===== config.mk =====
export PLATFORM = ihp-sg13g2
export DESIGN_NAME = card_shoe
export DESIGN_NICKNAME = d
export VERILOG_FILES = /design/src/rtl/card_shoe.sv
export SDC_FILE = /design/constraint.sdc
export NUM_CORES = 1
export LEC_CHECK = 0
export BUFFER_PORTS_ARGS = -buffer_cell sg13g2_buf_2
export CAP_MARGIN = 25
export CELL_PAD_IN_SITES_DETAIL_PLACEMENT = 1
export CELL_PAD_IN_SITES_GLOBAL_PLACEMENT = 2
export CORE_ASPECT_RATIO = 1.75
export CORE_MARGIN = 20
export CORE_UTILIZATION = 47
export DETAILED_ROUTE_END_ITERATION = 7
export GPL_TIMING_DRIVEN = 0
export PLACE_DENSITY = 0.95
export SYNTH_ARGS = -nofsm -noshare
export SYNTH_HDL_FRONTEND = slang
export SYNTH_SLANG_ARGS = --single-unit

===== constraint.sdc =====
create_clock -name clk -period 2.42 [get_ports clk]
set_input_delay 0.242 -clock clk [delete_from_list [all_inputs] [get_ports clk]]
set_output_delay 0.242 -clock clk [all_outputs]
set_load 0.005 [all_outputs]

===== src/rtl/card_shoe.sv =====
// card_shoe: 52-card deck store with LFSR-driven Fisher-Yates shuffle and
// single-card dealing for the blackjack datapath.
module card_shoe #(
  parameter int unsigned PEN_THRESHOLD = 15
) (
  input  logic       clk,
  input  logic       reset,
  input  logic [7:0] seed,
  input  logic       shuffle,
  input  logic       req,
  output logic       card_valid,
  output logic [4:0] card_value,
  output logic [3:0] card_rank,
  output logic [5:0] remaining,
  output logic       ready,
  output logic       busy,
  output logic       low_water,
  output logic       underflow
);

  typedef enum logic [1:0] {
    S_IDLE,
    S_FILL,
    S_SHUFFLE,
    S_READY
  } state_t;

  localparam logic [6:0] PEN_T = 7'(PEN_THRESHOLD);

  state_t     state_q, state_d;
  logic [7:0] lfsr_q, lfsr_d;
  logic [5:0] i_q, i_d;
  logic [5:0] ptr_q, ptr_d;
  logic [5:0] remaining_q, remaining_d;
  logic       card_valid_q, card_valid_d;
  logic [4:0] card_value_q, card_value_d;
  logic [3:0] card_rank_q, card_rank_d;
  logic       underflow_q, underflow_d;
  logic [3:0] deck_q [52];
  logic [3:0] deck_d [52];

  logic [7:0] seed_nz;
  logic [5:0] j;
  logic [5:0] fill_mod;
  logic [3:0] fill_rank;
  logic [3:0] top_card;

  assign seed_nz   = (seed == '0) ? 8'h01 : seed;
  assign j         = lfsr_q[5:0];
  assign fill_mod  = i_q % 6'd13;
  assign fill_rank = fill_mod[3:0] + 4'd1;
  assign top_card  = deck_q[ptr_q];

  // Next-state, datapath and deck update for all phases.
  always_comb begin
    state_d      = state_q;
    lfsr_d       = lfsr_q;
    i_d          = i_q;
    ptr_d        = ptr_q;
    remaining_d  = remaining_q;
    card_valid_d = 1'b0;
    card_value_d = card_value_q;
    card_rank_d  = card_rank_q;
    underflow_d  = 1'b0;
    deck_d       = deck_q;

    case (state_q)
      S_IDLE: begin
        if (shuffle) begin
          state_d = S_FILL;
          i_d     = '0;
          lfsr_d  = seed_nz;
        end
      end

      S_FILL: begin
        deck_d[i_q] = fill_rank;
        if (i_q == 6'd51) begin
          state_d = S_SHUFFLE;
        end else begin
          i_d = i_q + 6'd1;
        end
      end

      S_SHUFFLE: begin
        lfsr_d = {lfsr_q[6:0], lfsr_q[7] ^ lfsr_q[5] ^ lfsr_q[4] ^ lfsr_q[3]};
        // Rejection sampling: out-of-range candidates just burn a cycle.
        if (j <= i_q) begin
          deck_d[i_q] = deck_q[j];
          deck_d[j]   = deck_q[i_q];
          if (i_q == 6'd1) begin
            state_d     = S_READY;
            remaining_d = 6'd52;
            ptr_d       = '0;
          end else begin
            i_d = i_q - 6'd1;
          end
        end
      end

      S_READY: begin
        // A shuffle request takes precedence over a deal in the same cycle.
        if (shuffle) begin
          state_d     = S_FILL;
          i_d         = '0;
          lfsr_d      = seed_nz;
          ptr_d       = '0;
          remaining_d = '0;
        end else if (req) begin
          if (remaining_q != '0) begin
            card_rank_d  = top_card;
            card_value_d = (top_card > 4'd10) ? 5'd10 : {1'b0, top_card};
            card_valid_d = 1'b1;
            ptr_d        = ptr_q + 6'd1;
            remaining_d  = remaining_q - 6'd1;
          end else begin
            underflow_d = 1'b1;
          end
        end
      end

      default: state_d = S_IDLE;
    endcase
  end

  // Control state and registered outputs, asynchronously cleared.
  always_ff @(posedge clk or posedge reset) begin
    if (reset) begin
      state_q      <= S_IDLE;
      lfsr_q       <= '0;
      i_q          <= '0;
      ptr_q        <= '0;
      remaining_q  <= '0;
      card_valid_q <= 1'b0;
      card_value_q <= '0;
      card_rank_q  <= '0;
      underflow_q  <= 1'b0;
    end else begin
      state_q      <= state_d;
      lfsr_q       <= lfsr_d;
      i_q          <= i_d;
      ptr_q        <= ptr_d;
      remaining_q  <= remaining_d;
      card_valid_q <= card_valid_d;
      card_value_q <= card_value_d;
      card_rank_q  <= card_rank_d;
      underflow_q  <= underflow_d;
    end
  end

  // Deck storage; contents are rebuilt by every fill so no reset is needed.
  always_ff @(posedge clk) begin
    deck_q <= deck_d;
  end

  assign card_valid = card_valid_q;
  assign card_value = card_value_q;
  assign card_rank  = card_rank_q;
  assign remaining  = remaining_q;
  assign underflow  = underflow_q;
  assign ready      = (state_q == S_READY);
  assign busy       = (state_q == S_FILL) || (state_q == S_SHUFFLE);
  assign low_water  = ready && ({1'b0, remaining_q} < PEN_T);

endmodule


After elaboration in Yosys (flattened, before gate mapping)
Index checks and enable logic that the tools add are counted.
Widths: inputs -> output; s select.
{"block": "classes", "n_addsub": 5, "div_mod_pow": 1, "order_cmp": 8, "eq_ne": 13, "muxes": 52, "n_bitwise": 7, "reduce_logical": 17}
{"op": "$bwmux 208", "n": 3}
{"op": "$pmux 208 s2", "n": 1}
{"op": "$mux 208", "n": 1}
{"op": "$mux 6", "n": 14}
{"op": "$bmux 4 s6", "n": 3}
{"op": "$demux 4 s6", "n": 2}
{"op": "$mux 4", "n": 9}
{"op": "$pmux 6 s2", "n": 2}
{"op": "$ge 7x7->1 const B", "n": 3}
{"op": "$not 6->7", "n": 3}
{"op": "$pmux 6 s3", "n": 1}
{"op": "$mux 8", "n": 2}
{"op": "$pmux 8 s2", "n": 1}
{"op": "$lt 7x1->1 const B", "n": 2}
{"op": "$add 6x1->6 const B", "n": 2}
{"op": "$reduce_and 4->1", "n": 3}
{"op": "$sub 6x1->6 const B", "n": 2}
{"op": "$ne 2x2->1 const B", "n": 5}
{"op": "$logic_not 8->1", "n": 1}
{"op": "$mux 1", "n": 8}
{"op": "$mux 2", "n": 4}
{"op": "$eq 6x1->1 const B", "n": 1}
{"op": "$eq 6x6->1 const B", "n": 1}
{"op": "$le 6x6->1", "n": 1}
{"op": "other kinds (20)", "n": 28}
{"block": "word_totals", "reg_bits": 247, "in_bits": 12, "out_inout_bits": 20}

Depth between registers and ports, before layout
Gate-level depths: netlist of run 1.
{"block": "depth", "ltp_word": 9, "ltp_mapped": 14}

Worst setup path after synthesis of run 1
No wires, ideal clock.
{"block": "synth_timing", "kind": "reg2reg", "from": "reg lfsr_q[1]", "to": "reg deck_q[193] (netlist bit)", "arrival_time_ps": 1550, "t_required_ps": 2301, "setup_slack_ps": 751, "stages_incl_launch_ff": 13, "n_path_buf": 5, "path_cell_list": "dfrbpq_1 > buf_16 > buf_8 > buf_2 > mux2_1 > a221oi_1 > nand4_1 > or3_1 > buf_4 > buf_4 > a22oi_1 > nor2_1 > a21o_1"}
{"block": "synth_between", "elab_chain_cells": 8, "word_cells_on_any_way": 16, "cone_classes": "order compare (3); eq/ne (1); mux (9); bitwise (1); reduce/logical (2)"}
{"item": "start: declaration", "line_no": "31", "source": "logic [7:0] lfsr_q, lfsr_d;"}
{"item": "start signal: assignment", "line_no": "140", "source": "lfsr_q <= lfsr_d;"}
{"item": "$not 6->7 (not written as such)", "line_no": "89, 90"}
{"item": "$ge 7x7->1 (not written as such) (tied with other cells)", "line_no": "90", "source": "deck_d[j] = deck_q[i_q];"}
{"item": "$logic_and 1x1->1 (not written as such) or $mux 4 (tied branches)", "line_no": "90, 89"}
{"item": "$mux 4, on equally long branches", "line_no": "90, 89"}
{"item": "$demux 4 s6 or $bwmux 208 (tied branches)", "line_no": "90, 89"}
{"item": "$bwmux 208", "line_no": "90"}
{"item": "$mux 208", "line_no": "88", "source": "if (j <= i_q) begin"}
{"item": "$pmux 208 s2", "line_no": "67", "source": "case (state_q)"}
{"item": "end signal: assignment", "line_no": "153", "source": "deck_q <= deck_d;"}
{"item": "end: declaration", "line_no": "39", "source": "logic [3:0] deck_q [52];"}
Several ways; a longest one is shown, not always the timed one. The select of a mux whose other input is x is not followed.
A chain may end at the register's enable or synchronous reset.

Worst setup path after layout of run 1
{"block": "layout_timing", "from": "reg lfsr_q[2]", "to": "reg deck_q[22] (netlist bit)"}
The elaborated chain is that of the path after synthesis.

==> qor.csv, run 1 <==
stage;metric;value;unit
cts;cts bufs inserted;40;
placement;Placed Area;39700;sq um
pwr;pwr/cell area;701;nW/um^2
min_path;hold crit path type;in2reg;
synthesis;Unique masters post-synth;42;
synthesis;syn_area_per_cell;15.7;sq um
timing;Slew Viols, Final;0;
critical_path;worst r2r src;lfsr_q[2];
detailed_routing;Detailed Route Iter0 Violations;4405;
detailed_routing;DRC Markers;0;
placement;GP Congestion;0.863;
placement;DP Worst Slack;-1.78;ns
final_layout;area delta synth->final;24.9;%
critical_path;cell mode on critical path;buf_16;
pwr;design internal power;17.9;mW
grt;first-pass GRT wire length;246;mm
floorplan;initial core utilization;47.8;%
critical_path;crit-path cells;buf_8 > buf_8 > buf_16 > buf_16 > buf_16 > nor2b_1 > o21ai_1 > nand4_1 > a221oi_1 > buf_1 > and4_2 > buf_16 > buf_1 > nor3_2 > buf_8 > nand2_1 > nand3_1;
timing;worst-margin pin slew;0.764;ns
floorplan;Ports;32;
final_layout;share of cells above drive strength 1;19.9;%
synthesis;Netlist Area Pre-Place;36600;sq um
critical_path;Required @ worst endpoint;2.52;ns
critical_path;FF-to-FF path depth;17;
floorplan;Die Width;251;um
synthesis;area share of and/or/nand/nor cells after synthesis;20.6;%
placement;placed cells;2748;
grt;vias in the first global route;22400;
floorplan;Die Area;103000;sq um
pwr;NetSw;14.2;mW
synthesis;synthesized flop and latch total;245;
timing;Final Skew;0.0206;ns
floorplan;Rows;96;
pwr;Reg power frac;24.3;%
critical_path;max incr delay on CP;0.41;ns
synthesis;largest family of logic cells by synthesized area;simple AND/OR/NAND/NOR gates;
detailed_routing;Vias per Instance;9.12;
timing;Worst Setup Slack, final;-0.252;ns
synthesis;predominant post-synthesis flop cell;dfrbpq_1;
cts;CTS sink count;245;
cts;clk root buf;buf_16;
detailed_routing;Wirelength per Cell;68.5;um
timing;final hold vios;0;
pwr;Clock power frac;12.2;%
cts;TritonCTS clock tree;done;
critical_path;R2R Setup Slk;-0.25;ns
critical_path;CP Depth;17;
pwr;Leak;1980;nW
detailed_routing;drt first pass iters;6;
grt;antenna violations before repair;0;
timing;WHS;0.134;ns
critical_path;Setup crit start kind;register;
critical_path;delay-heaviest family, CP;simple AND/OR/NAND/NOR gates;
synthesis;Synth Instances;2330;
final_layout;post-route cell area;45700;sq um
cts;Worst-path clk slew;0.03;ns
min_path;Hold Startpoint;req;
detailed_routing;final wirelength;197;mm
synthesis;sequential share of the synthesized area;32.8;%
min_path;Hold Path Stages;3;
critical_path;Crit Path Category;reg2reg;
grt;grt ovf;0;
critical_path;critical-path maximum fanout;8;
min_path;WHS Endpoint;underflow;
pwr;Sw Share;44.2;%
final_layout;Net count, final;2881;
synthesis;post-synthesis compound-gate area fraction;18.1;%
final_layout;Layout fillers;4918;
synthesis;post-synthesis mux area share;17.9;%
synthesis;post-synthesis xor/xnor area fraction;0.0794;%
status;failing checks;negative setup slack;
timing;final setup fails;122;
critical_path;Buf+Inv Stages, Crit Path;9;
timing;max-fanout violation count;0;
pwr;Gate power share;63.5;%
timing;fmax;374;MHz
timing;Tcrit/Tclk final;110;%
critical_path;Arrival @ worst endpoint;2.77;ns
timing;fin crit period;2.67;ns
cts;clock buffer depth;3;
job;max-cap viol count;0;
pwr;maximum vdd drop;11.1;mV
cts;Worst-Skew Late Latency;0.29;ns
final_layout;Register Area;12000;sq um
cts;htree depth;3;
synthesis;synth warn;1;
floorplan;core footprint;76500;sq um
detailed_routing;Post-DRT Antenna Nets;0;
critical_path;reg2reg end;deck_q[22];
timing;Slew headroom;69.5;%
cts;CTS Hold Buffers Added;0;
critical_path;CP Capture Type;register;
timing;TNS Setup;-7.06;ns
grt;gr usage total;24.0;%
placement;Final HPWL DP;153;mm
timing;RSZ-0062 raised after global routing;yes;
detailed_routing;via count;26200;
floorplan;Die H;409;um
status;run status;finished with violations;
floorplan;# Taps;0;
critical_path;Slowest-stage cell, CP;nand4_1;
placement;IO Port Bufs;29;
grt;largest net degree at the start of global routing;9;
final_layout;area of the multi-input gates;20900;sq um
final_layout;non-filler cells, final;2870;
-- flip-flops by register name, summed over array words and instances (netlist names) --
| register | flops |
|---|---|
| lfsr_q | 8 |
| ptr_q | 6 |
| underflow | 1 |
| i_q | 6 |
| state_q | 2 |
| remaining | 6 |
| card_rank | 3 |
| deck_q | 208 |
| card_value | 4 |
| card_valid | 1 |
-- cell families (layout without fill, tap and decap cells) --
family | after synthesis | count (layout)
XOR/XNOR | 2 | 2
buffers and inverters | 356 | 688
AND/OR/NAND/NOR | 858 | 858
other | 2 | 210
multiplexers | 232 | 232
flip-flops | 245 | 245
AO/OA/AOI/OAI | 635 | 635
-- cell usage after synthesis (24+ instances only) --
cell type / n / share of area [%]
dfrbpq_1: 245 / 33
o21ai_1: 236 / 5.9
nor2_1: 204 / 4.0
nand2_1: 183 / 3.6
a22oi_1: 147 / 4.4
a21oi_1: 131 / 3.2
mux4_1: 118 / 12
mux2_1: 114 / 5.7
buf_2: 101 / 2.5
nand3_1: 82 / 2.0
nand2b_1: 78 / 1.9
inv_1: 76 / 1.1
buf_1: 67 / 1.3
a221oi_1: 64 / 2.5
buf_4: 62 / 2.5
nor3_1: 58 / 1.4
and2_1: 52 / 1.3
nor2b_1: 45 / 1.1
buf_8: 39 / 2.5
a21o_1: 37 / 1.3
or2_1: 30 / 0.74
nand4_1: 24 / 0.71
-- worst min-delay path, delay by kind of cell --
| kind | cells | cell delay, ns |
|---|---|---|
| buffers and inverters | 2 | 0.10 |
| and+or+nand+nor | 1 | 0.03 |
-- cell type report --
class / count / share of cell area (%)
Buffer: 263 / 8.66
Inverter: 84 / 1.05
Multi-Input combinational cell: 1727 / 45.9
Tie cell: 209 / 3.32
Clock buffer: 42 / 4.12
Sequential cell: 245 / 26.3
Timing Repair Buffer: 299 / 10.7
Antenna cell: 1 / 0.0119
-- worst max path at each step --
stage / startpoint / end / slack [ns]
2_1_floorplan: lfsr_q[1] / deck_q[193] / 0.75
3_3_place_gp: lfsr_q[0] / deck_q[149] / -0.29
3_5_place_dp: lfsr_q[1] / deck_q[176] / -1.78
4_1_cts: lfsr_q[2] / deck_q[81] / 0.0003
5_1_grt: lfsr_q[2] / deck_q[22] / -0.23
6_report: lfsr_q[2] / deck_q[22] / -0.25
-- layout by cell type (no fill, tap or decap), drive strengths merged --
master,synthesis,routed
a21oi,151,151
mux2,114,114
a22oi,147,147
and2,52,52
or2,30,30
and3,9,9
nand4,24,24
a21o,37,37
buf,272,604
or3,11,11
xor2,1,1
nor2,217,217
antennanp,0,1
nor4,14,14
nand3b,18,18
tiehi,1,208
tielo,1,1
nand2,189,189
nand3,82,82
xnor2,1,1
o21ai,236,236
nand2b,80,80
dfrbpq,245,245
mux4,118,118
or4,6,6
and4,8,8
nor3,68,68
a221oi,64,64
nor2b,50,50
inv,84,84
-- timing repair --
action	CTS	global route
setup buffers	33	56
pin swaps	33	75
endpoints found under the setup margin	236	210
gates resized for setup	351	158
cloned	0	0
-- metal layers --
layer	wire (um)	track usage [%]	vias up	part of all wire, %
Metal5	5270	0.463	-	2.7
Metal4	58500	21.8	843	30
Metal3	62900	28.4	3374	32
Metal2	69900	49.8	12300	36
Metal1	-	-	9652	-
-- power groups by stage --
stage | Clock, mW | Combinational (mW) | Sequential, mW
4_1_cts | 3.83 | 17.3 | 7.67
3_5_place_dp | 0 | 14.9 | 7.70
6_report | 3.90 | 20.4 | 7.78
5_1_grt | 3.99 | 19.8 | 7.78
3_3_place_gp | 0 | 13.4 | 7.65
2_1_floorplan | 0 | 7.88 | 7.23
-- through the flow --
stage               total power, mW  util [%]
floorplan                      15.1         -
global placement               21.0      50.2
detailed placement             22.6      51.9
CTS                            28.8      57.2
global route                   31.6      59.7
finish                         32.0      59.7
Power figures use the tool's default switching activity.
==> inputs of run 2 (changes only) <==
--- a/config.mk
+++ b/config.mk
@@ -15,6 +15,8 @@
 export DETAILED_ROUTE_END_ITERATION = 7
 export GPL_TIMING_DRIVEN = 0
 export PLACE_DENSITY = 0.95
+export REMOVE_ABC_BUFFERS = 1
+export SETUP_SLACK_MARGIN = 0.05
 export SYNTH_ARGS = -nofsm -noshare
 export SYNTH_HDL_FRONTEND = slang
 export SYNTH_SLANG_ARGS = --single-unit
==> qor.csv, run 2 (synthesis results as in run 1) <==
stage;metric;value;unit
status;run status;finished with violations;
status;failing checks;negative setup slack;
cts;TritonCTS clock tree;done;
detailed_routing;Wirelength per Cell;61.1;um
final_layout;largest registers;deck_q: 208 flops, lfsr_q: 8 flops;
pwr;Reg power frac;27.6;%
timing;fin crit period;2.62;ns
critical_path;CP Capture Type;register;
timing;RSZ-0062 raised after global routing;yes;
floorplan;initial core utilization;47.8;%
final_layout;share of cells above drive strength 1;16.8;%
critical_path;Required @ worst endpoint;2.49;ns
detailed_routing;DRC Markers;0;
floorplan;Rows;96;
floorplan;core footprint;76500;sq um
timing;Final Skew;0.0134;ns
timing;Worst Setup Slack, final;-0.197;ns
pwr;Sw Share;42.7;%
detailed_routing;Detailed Route Iter0 Violations;3831;
pwr;pwr/cell area;652;nW/um^2
critical_path;reg2reg end;deck_q[97];
min_path;WHS Endpoint;underflow;
timing;TNS Setup;-6.59;ns
floorplan;Die H;409;um
cts;clock buffer depth;3;
pwr;Leak;2060;nW
job;max-cap viol count;0;
pwr;NetSw;12.2;mW
floorplan;# Taps;0;
detailed_routing;Metal4 wire len;47.1;mm
final_layout;antenna cells;0;
final_layout;commonest non-fill, non-tap cells in the layout;o21ai_1 (236), dfrbpq_1 (236), tiehi (208);
final_layout;max reg flops;208;
timing;Slew Viols, Final;0;
final_layout;register name with the most flops;deck_q;
placement;GP Congestion;0.665;
pwr;Gate power share;58.6;%
timing;Slew headroom;67.8;%
cts;Worst-Skew Late Latency;0.28;ns
pwr;design internal power;16.3;mW
timing;final setup fails;124;
min_path;Hold Startpoint;req;
detailed_routing;Post-DRT Antenna Nets;0;
critical_path;Setup crit start kind;register;
final_layout;Layout fillers;4981;
cts;CTS Hold Buffers Added;0;
critical_path;Crit Path Category;reg2reg;
floorplan;Die Width;251;um
cts;htree depth;3;
placement;IO Port Bufs;30;
critical_path;worst r2r src;i_q[3];
detailed_routing;via count;25600;
critical_path;R2R Setup Slk;-0.20;ns
detailed_routing;drt first pass iters;8;
detailed_routing;Metal2 wire length;63.4;mm
detailed_routing;final wirelength;171;mm
grt;first-pass GRT wire length;209;mm
grt;grt ovf;0;
pwr;Clock power frac;13.8;%
timing;final hold vios;0;
timing;max-fanout violation count;0;
pwr;Pwr Total;28.5;mW
cts;clk root buf;buf_16;
timing;worst-margin pin slew;0.806;ns
detailed_routing;Vias per Instance;9.16;
cts;Worst-path clk slew;0.03;ns
grt;gr usage total;19.4;%
timing;Tcrit/Tclk final;108;%
cts;CTS sink count;245;
detailed_routing;Routed Metal3 length;56.6;mm
pwr;maximum vdd drop;11.4;mV
floorplan;Ports;32;
critical_path;FF-to-FF path depth;17;
final_layout;Net count, final;2806;
floorplan;Die Area;103000;sq um
placement;Final HPWL DP;117;mm
final_layout;area delta synth->final;19.4;%
min_path;Hold Path Stages;3;
grt;vias in the first global route;21400;
critical_path;Arrival @ worst endpoint;2.68;ns
cts;cts bufs inserted;40;
timing;fmax;382;MHz
grt;antenna violations before repair;0;
grt;largest net degree at the start of global routing;9;
min_path;hold crit path type;in2reg;
critical_path;critical-path maximum fanout;8;
detailed_routing;highest routed layer;Metal5;
-- run 2: cell types whose count changed in the layout (fill, tap and decap cells not counted), moves of 5 or more --
| cell | delta |
|---|---|
| and2_1 | -8 |
| and2_2 | +8 |
| buf_1 | +54 |
| buf_16 | -15 |
| buf_2 | -44 |
| buf_4 | -37 |
| buf_8 | -33 |
| dfrbpq_1 | -5 |
| dfrbpq_2 | +5 |
| nor2_1 | -8 |
| nor2_2 | +8 |
| nor2b_1 | -7 |
| nor2b_2 | +7 |
-- run 2: worst max-delay path, cell delays in order (launching register included) --
cell	delay, ns
dfrbpq_2	0.21
buf_8	0.11
inv_2	0.04
buf_2	0.17
nor2_1	0.10
a221oi_1	0.24
buf_1	0.16
a21oi_2	0.09
buf_1	0.08
buf_1	0.09
a221oi_1	0.10
buf_2	0.14
buf_4	0.14
nand2b_2	0.16
buf_8	0.13
nor2_2	0.04
buf_8	0.10
a221oi_1	0.29
-- run 2: per-layer routing --
layer / track usage [%] / vias up
Metal5: 0.0886 / -
Metal4: 12.6 / 554
Metal3: 24.2 / 3460
Metal2: 43.9 / 12100
Metal1: - / 9483
-- run 2: what timing repair did --
action | 4_1_cts | 5_1_grt
pin swaps | 45 | 58
setup buffers | 79 | 111
resized for setup | 425 | 145
endpoints found under the setup margin | 234 | 206
-- run 2: final cells by class --
cell class | count | area (sq um) | area share (%)
clock buffer | 42 | 1880 | 4.31
multi-input combinational | 1727 | 21000 | 48.0
inverter | 84 | 486 | 1.11
timing repair buffer | 487 | 6830 | 15.6
tie | 209 | 1520 | 3.47
sequential | 245 | 12000 | 27.5
-- run 2: power by group through the flow --
stage | Sequential, mW | Combinational [mW] | Clock [mW]
finish | 7.86 | 16.7 | 3.94
global route | 7.85 | 16.5 | 4.03
CTS | 7.71 | 13.7 | 3.83
global placement | 8.74 | 9.55 | 0
detailed placement | 7.71 | 11.5 | 0
floorplan | 7.94 | 6.11 | 0
-- run 2: worst max path at each step --
stage                    start    endpoint  cells past startpoint
floorplan               i_q[1]  deck_q[17]                      8
global placement    state_q[1]  deck_q[16]                      6
detailed placement      i_q[2]  deck_q[78]                     20
CTS                  lfsr_q[0]  deck_q[78]                     14
global route            i_q[3]   deck_q[9]                     19
finish                  i_q[3]  deck_q[97]                     17
-- run 2: metrics by stage --
stage               cells  hold WS (ns)  utilization [%]  setup WS [ns]  cell area, sq um
CTS                  2694        0.0913             54.5         0.0313             41700
global placement     2295         0.272             45.8          -6.77             35000
finish               2794         0.155             57.1         -0.197             43700
detailed placement   2580         0.274             48.5          -2.61             37100
floorplan            2265         0.270                -          -2.41             34700
global route         2794         0.140             57.1         -0.217             43700
==> inputs of run 3 (changes only) <==
--- a/config.mk
+++ b/config.mk
@@ -10,10 +10,10 @@
 export CELL_PAD_IN_SITES_DETAIL_PLACEMENT = 1
 export CELL_PAD_IN_SITES_GLOBAL_PLACEMENT = 2
 export CORE_ASPECT_RATIO = 1.75
-export CORE_MARGIN = 20
 export CORE_UTILIZATION = 47
 export DETAILED_ROUTE_END_ITERATION = 7
 export GPL_TIMING_DRIVEN = 0
+export MAX_ROUTING_LAYER = Metal4
 export PLACE_DENSITY = 0.95
 export REMOVE_ABC_BUFFERS = 1
 export SETUP_SLACK_MARGIN = 0.05
==> qor.csv, run 3 (synthesis results as in run 1) <==
stage;metric;value;unit
cts;clk root buf;buf_16;
detailed_routing;via count;27300;
grt;Metal3 usage;26.6;%
critical_path;Required @ worst endpoint;2.58;ns
timing;RSZ-0062 raised after global routing;yes;
floorplan;Rows;97;
detailed_routing;DRC Markers;0;
cts;Worst-Skew Late Latency;0.28;ns
min_path;Hold Startpoint;req;
grt;antenna violations before repair;0;
critical_path;Arrival @ worst endpoint;3.13;ns
pwr;Leak;1980;nW
timing;final setup fails;213;
timing;worst-margin pin slew;1.04;ns
timing;fmax;336;MHz
status;failing checks;negative setup slack;
grt;first-pass GRT wire length;218;mm
pwr;maximum vdd drop;25.1;mV
min_path;hold crit path type;in2reg;
final_layout;Layout fillers;4928;
critical_path;Worst Setup SP;lfsr_q[2];
final_layout;largest registers;deck_q: 208 flops, lfsr_q: 8 flops;
timing;Slew headroom;58.4;%
final_layout;max reg flops;208;
placement;GP Congestion;0.835;
timing;Slew Viols, Final;0;
cts;CTS Hold Buffers Added;0;
timing;Tcrit/Tclk final;123;%
timing;Worst Setup Slack, final;-0.559;ns
job;max-cap viol count;0;
cts;htree depth;3;
placement;IO Port Bufs;30;
timing;TNS Setup;-62.09;ns
pwr;pwr/cell area;687;nW/um^2
grt;largest net degree at the start of global routing;9;
floorplan;Die Area;99400;sq um
detailed_routing;final wirelength;193;mm
critical_path;critical-path maximum fanout;8;
floorplan;core footprint;77100;sq um
grt;vias in the first global route;21700;
placement;Placed Area;37000;sq um
cts;clock buffer depth;3;
final_layout;post-route cell area;46000;sq um
grt;GRT Metal2 Usage;48.7;%
grt;layer with the highest usage;Metal2;
placement;DP Worst Slack;-1.95;ns
timing;fin crit period;2.98;ns
detailed_routing;Vias per Instance;9.54;
floorplan;# Taps;0;
detailed_routing;drt first pass iters;8;
detailed_routing;Wirelength per Cell;67.4;um
final_layout;Net count, final;2868;
cts;Worst-path clk slew;0.03;ns
floorplan;initial core utilization;47.5;%
cts;CTS sink count;245;
detailed_routing;Detailed Route Iter0 Violations;4925;
critical_path;worst r2r src;lfsr_q[2];
final_layout;area delta synth->final;25.8;%
cts;cts bufs inserted;40;
grt;grt ovf;0;
final_layout;share of cells above drive strength 1;20.2;%
grt;gr usage total;28.7;%
detailed_routing;Post-DRT Antenna Nets;0;
critical_path;Crit Path Category;reg2reg;
final_layout;commonest non-fill, non-tap cells in the layout;o21ai_1 (236), dfrbpq_1 (236), tiehi (208);
status;run status;finished with violations;
floorplan;Die Width;246;um
cts;TritonCTS clock tree;done;
timing;Final Skew;0.0106;ns
floorplan;Ports;32;
final_layout;register name with the most flops;deck_q;
timing;max-fanout violation count;0;
floorplan;Die H;404;um
placement;Final HPWL DP;118;mm
grt;Metal4 usage;11.4;%
timing;final hold vios;0;
critical_path;CP Capture Type;register;
critical_path;Setup crit start kind;register;
==> run 3: what timing repair did <==
item                       4_1_cts  5_1_grt
resized for setup              443      315
setup buffers                  106      155
pin swaps                       52      143
setup endpoints to repair      224      225
==> run 3: final timing paths <==
check | end | slack [ns] | depth (start not counted)
min in group asynchronous | lfsr_q[5] | 0.47 | 3
hold / removal | underflow | 0.16 | 3
setup / recovery | deck_q[109] | -0.56 | 14
hold reg to reg | card_value[0] | 0.28 | 2
max in group asynchronous | i_q[2] | 1.26 | 5
setup reg to reg | deck_q[109] | -0.56 | 14
==> run 3: layout make-up <==
class / instances / area, sq um / share of cell area [%]
Antenna cell: 1 / 5.44 / 0.0118
Clock buffer: 42 / 1880 / 4.09
Inverter: 84 / 490 / 1.06
Multi-Input combinational cell: 1727 / 21200 / 46.0
Sequential cell: 245 / 12000 / 26.1
Tie cell: 209 / 1520 / 3.29
Timing Repair Buffer: 549 / 8940 / 19.4
==> run 3: routing by layer <==
metal | part of all wire [%] | routed length, um | vias up
Metal1 | - | - | 9602
Metal2 | 37 | 70600 | 13000
Metal3 | 37 | 71600 | 4635
Metal4 | 26 | 50500 | 0
Metal5 | 0 | 0 | -
==> run 3: per-stage QoR <==
stage	total power, mW	cells	util (%)	hold slack, ns
after global placement	18.3	2295	45.4	0.272
after detailed placement	19.3	2574	48.0	0.277
after global routing	31.2	2856	59.7	0.127
final	31.6	2857	59.7	0.160
after CTS	25.7	2715	54.7	0.116
after floorplan	14.0	2265	-	0.270
==> run 3: critical path, cell delays in order, from the launching register on <==
cell and delay (ns):
dfrbpq_2 0.25, buf_8 0.12, buf_16 0.08, buf_1 0.10, mux4_1 0.26, mux2_1 0.17
a221oi_1 0.53, nand4_1 0.26, buf_2 0.15, or3_1 0.31, buf_8 0.16, buf_8 0.11
and2_1 0.09, a21o_1 0.13, mux2_1 0.13
==> run 3: power breakdown <==
part,switching (mW),internal [mW]
sequential,1.12,6.83
clock,1.47,2.50
combinational,11.1,8.60
total,13.7,17.9
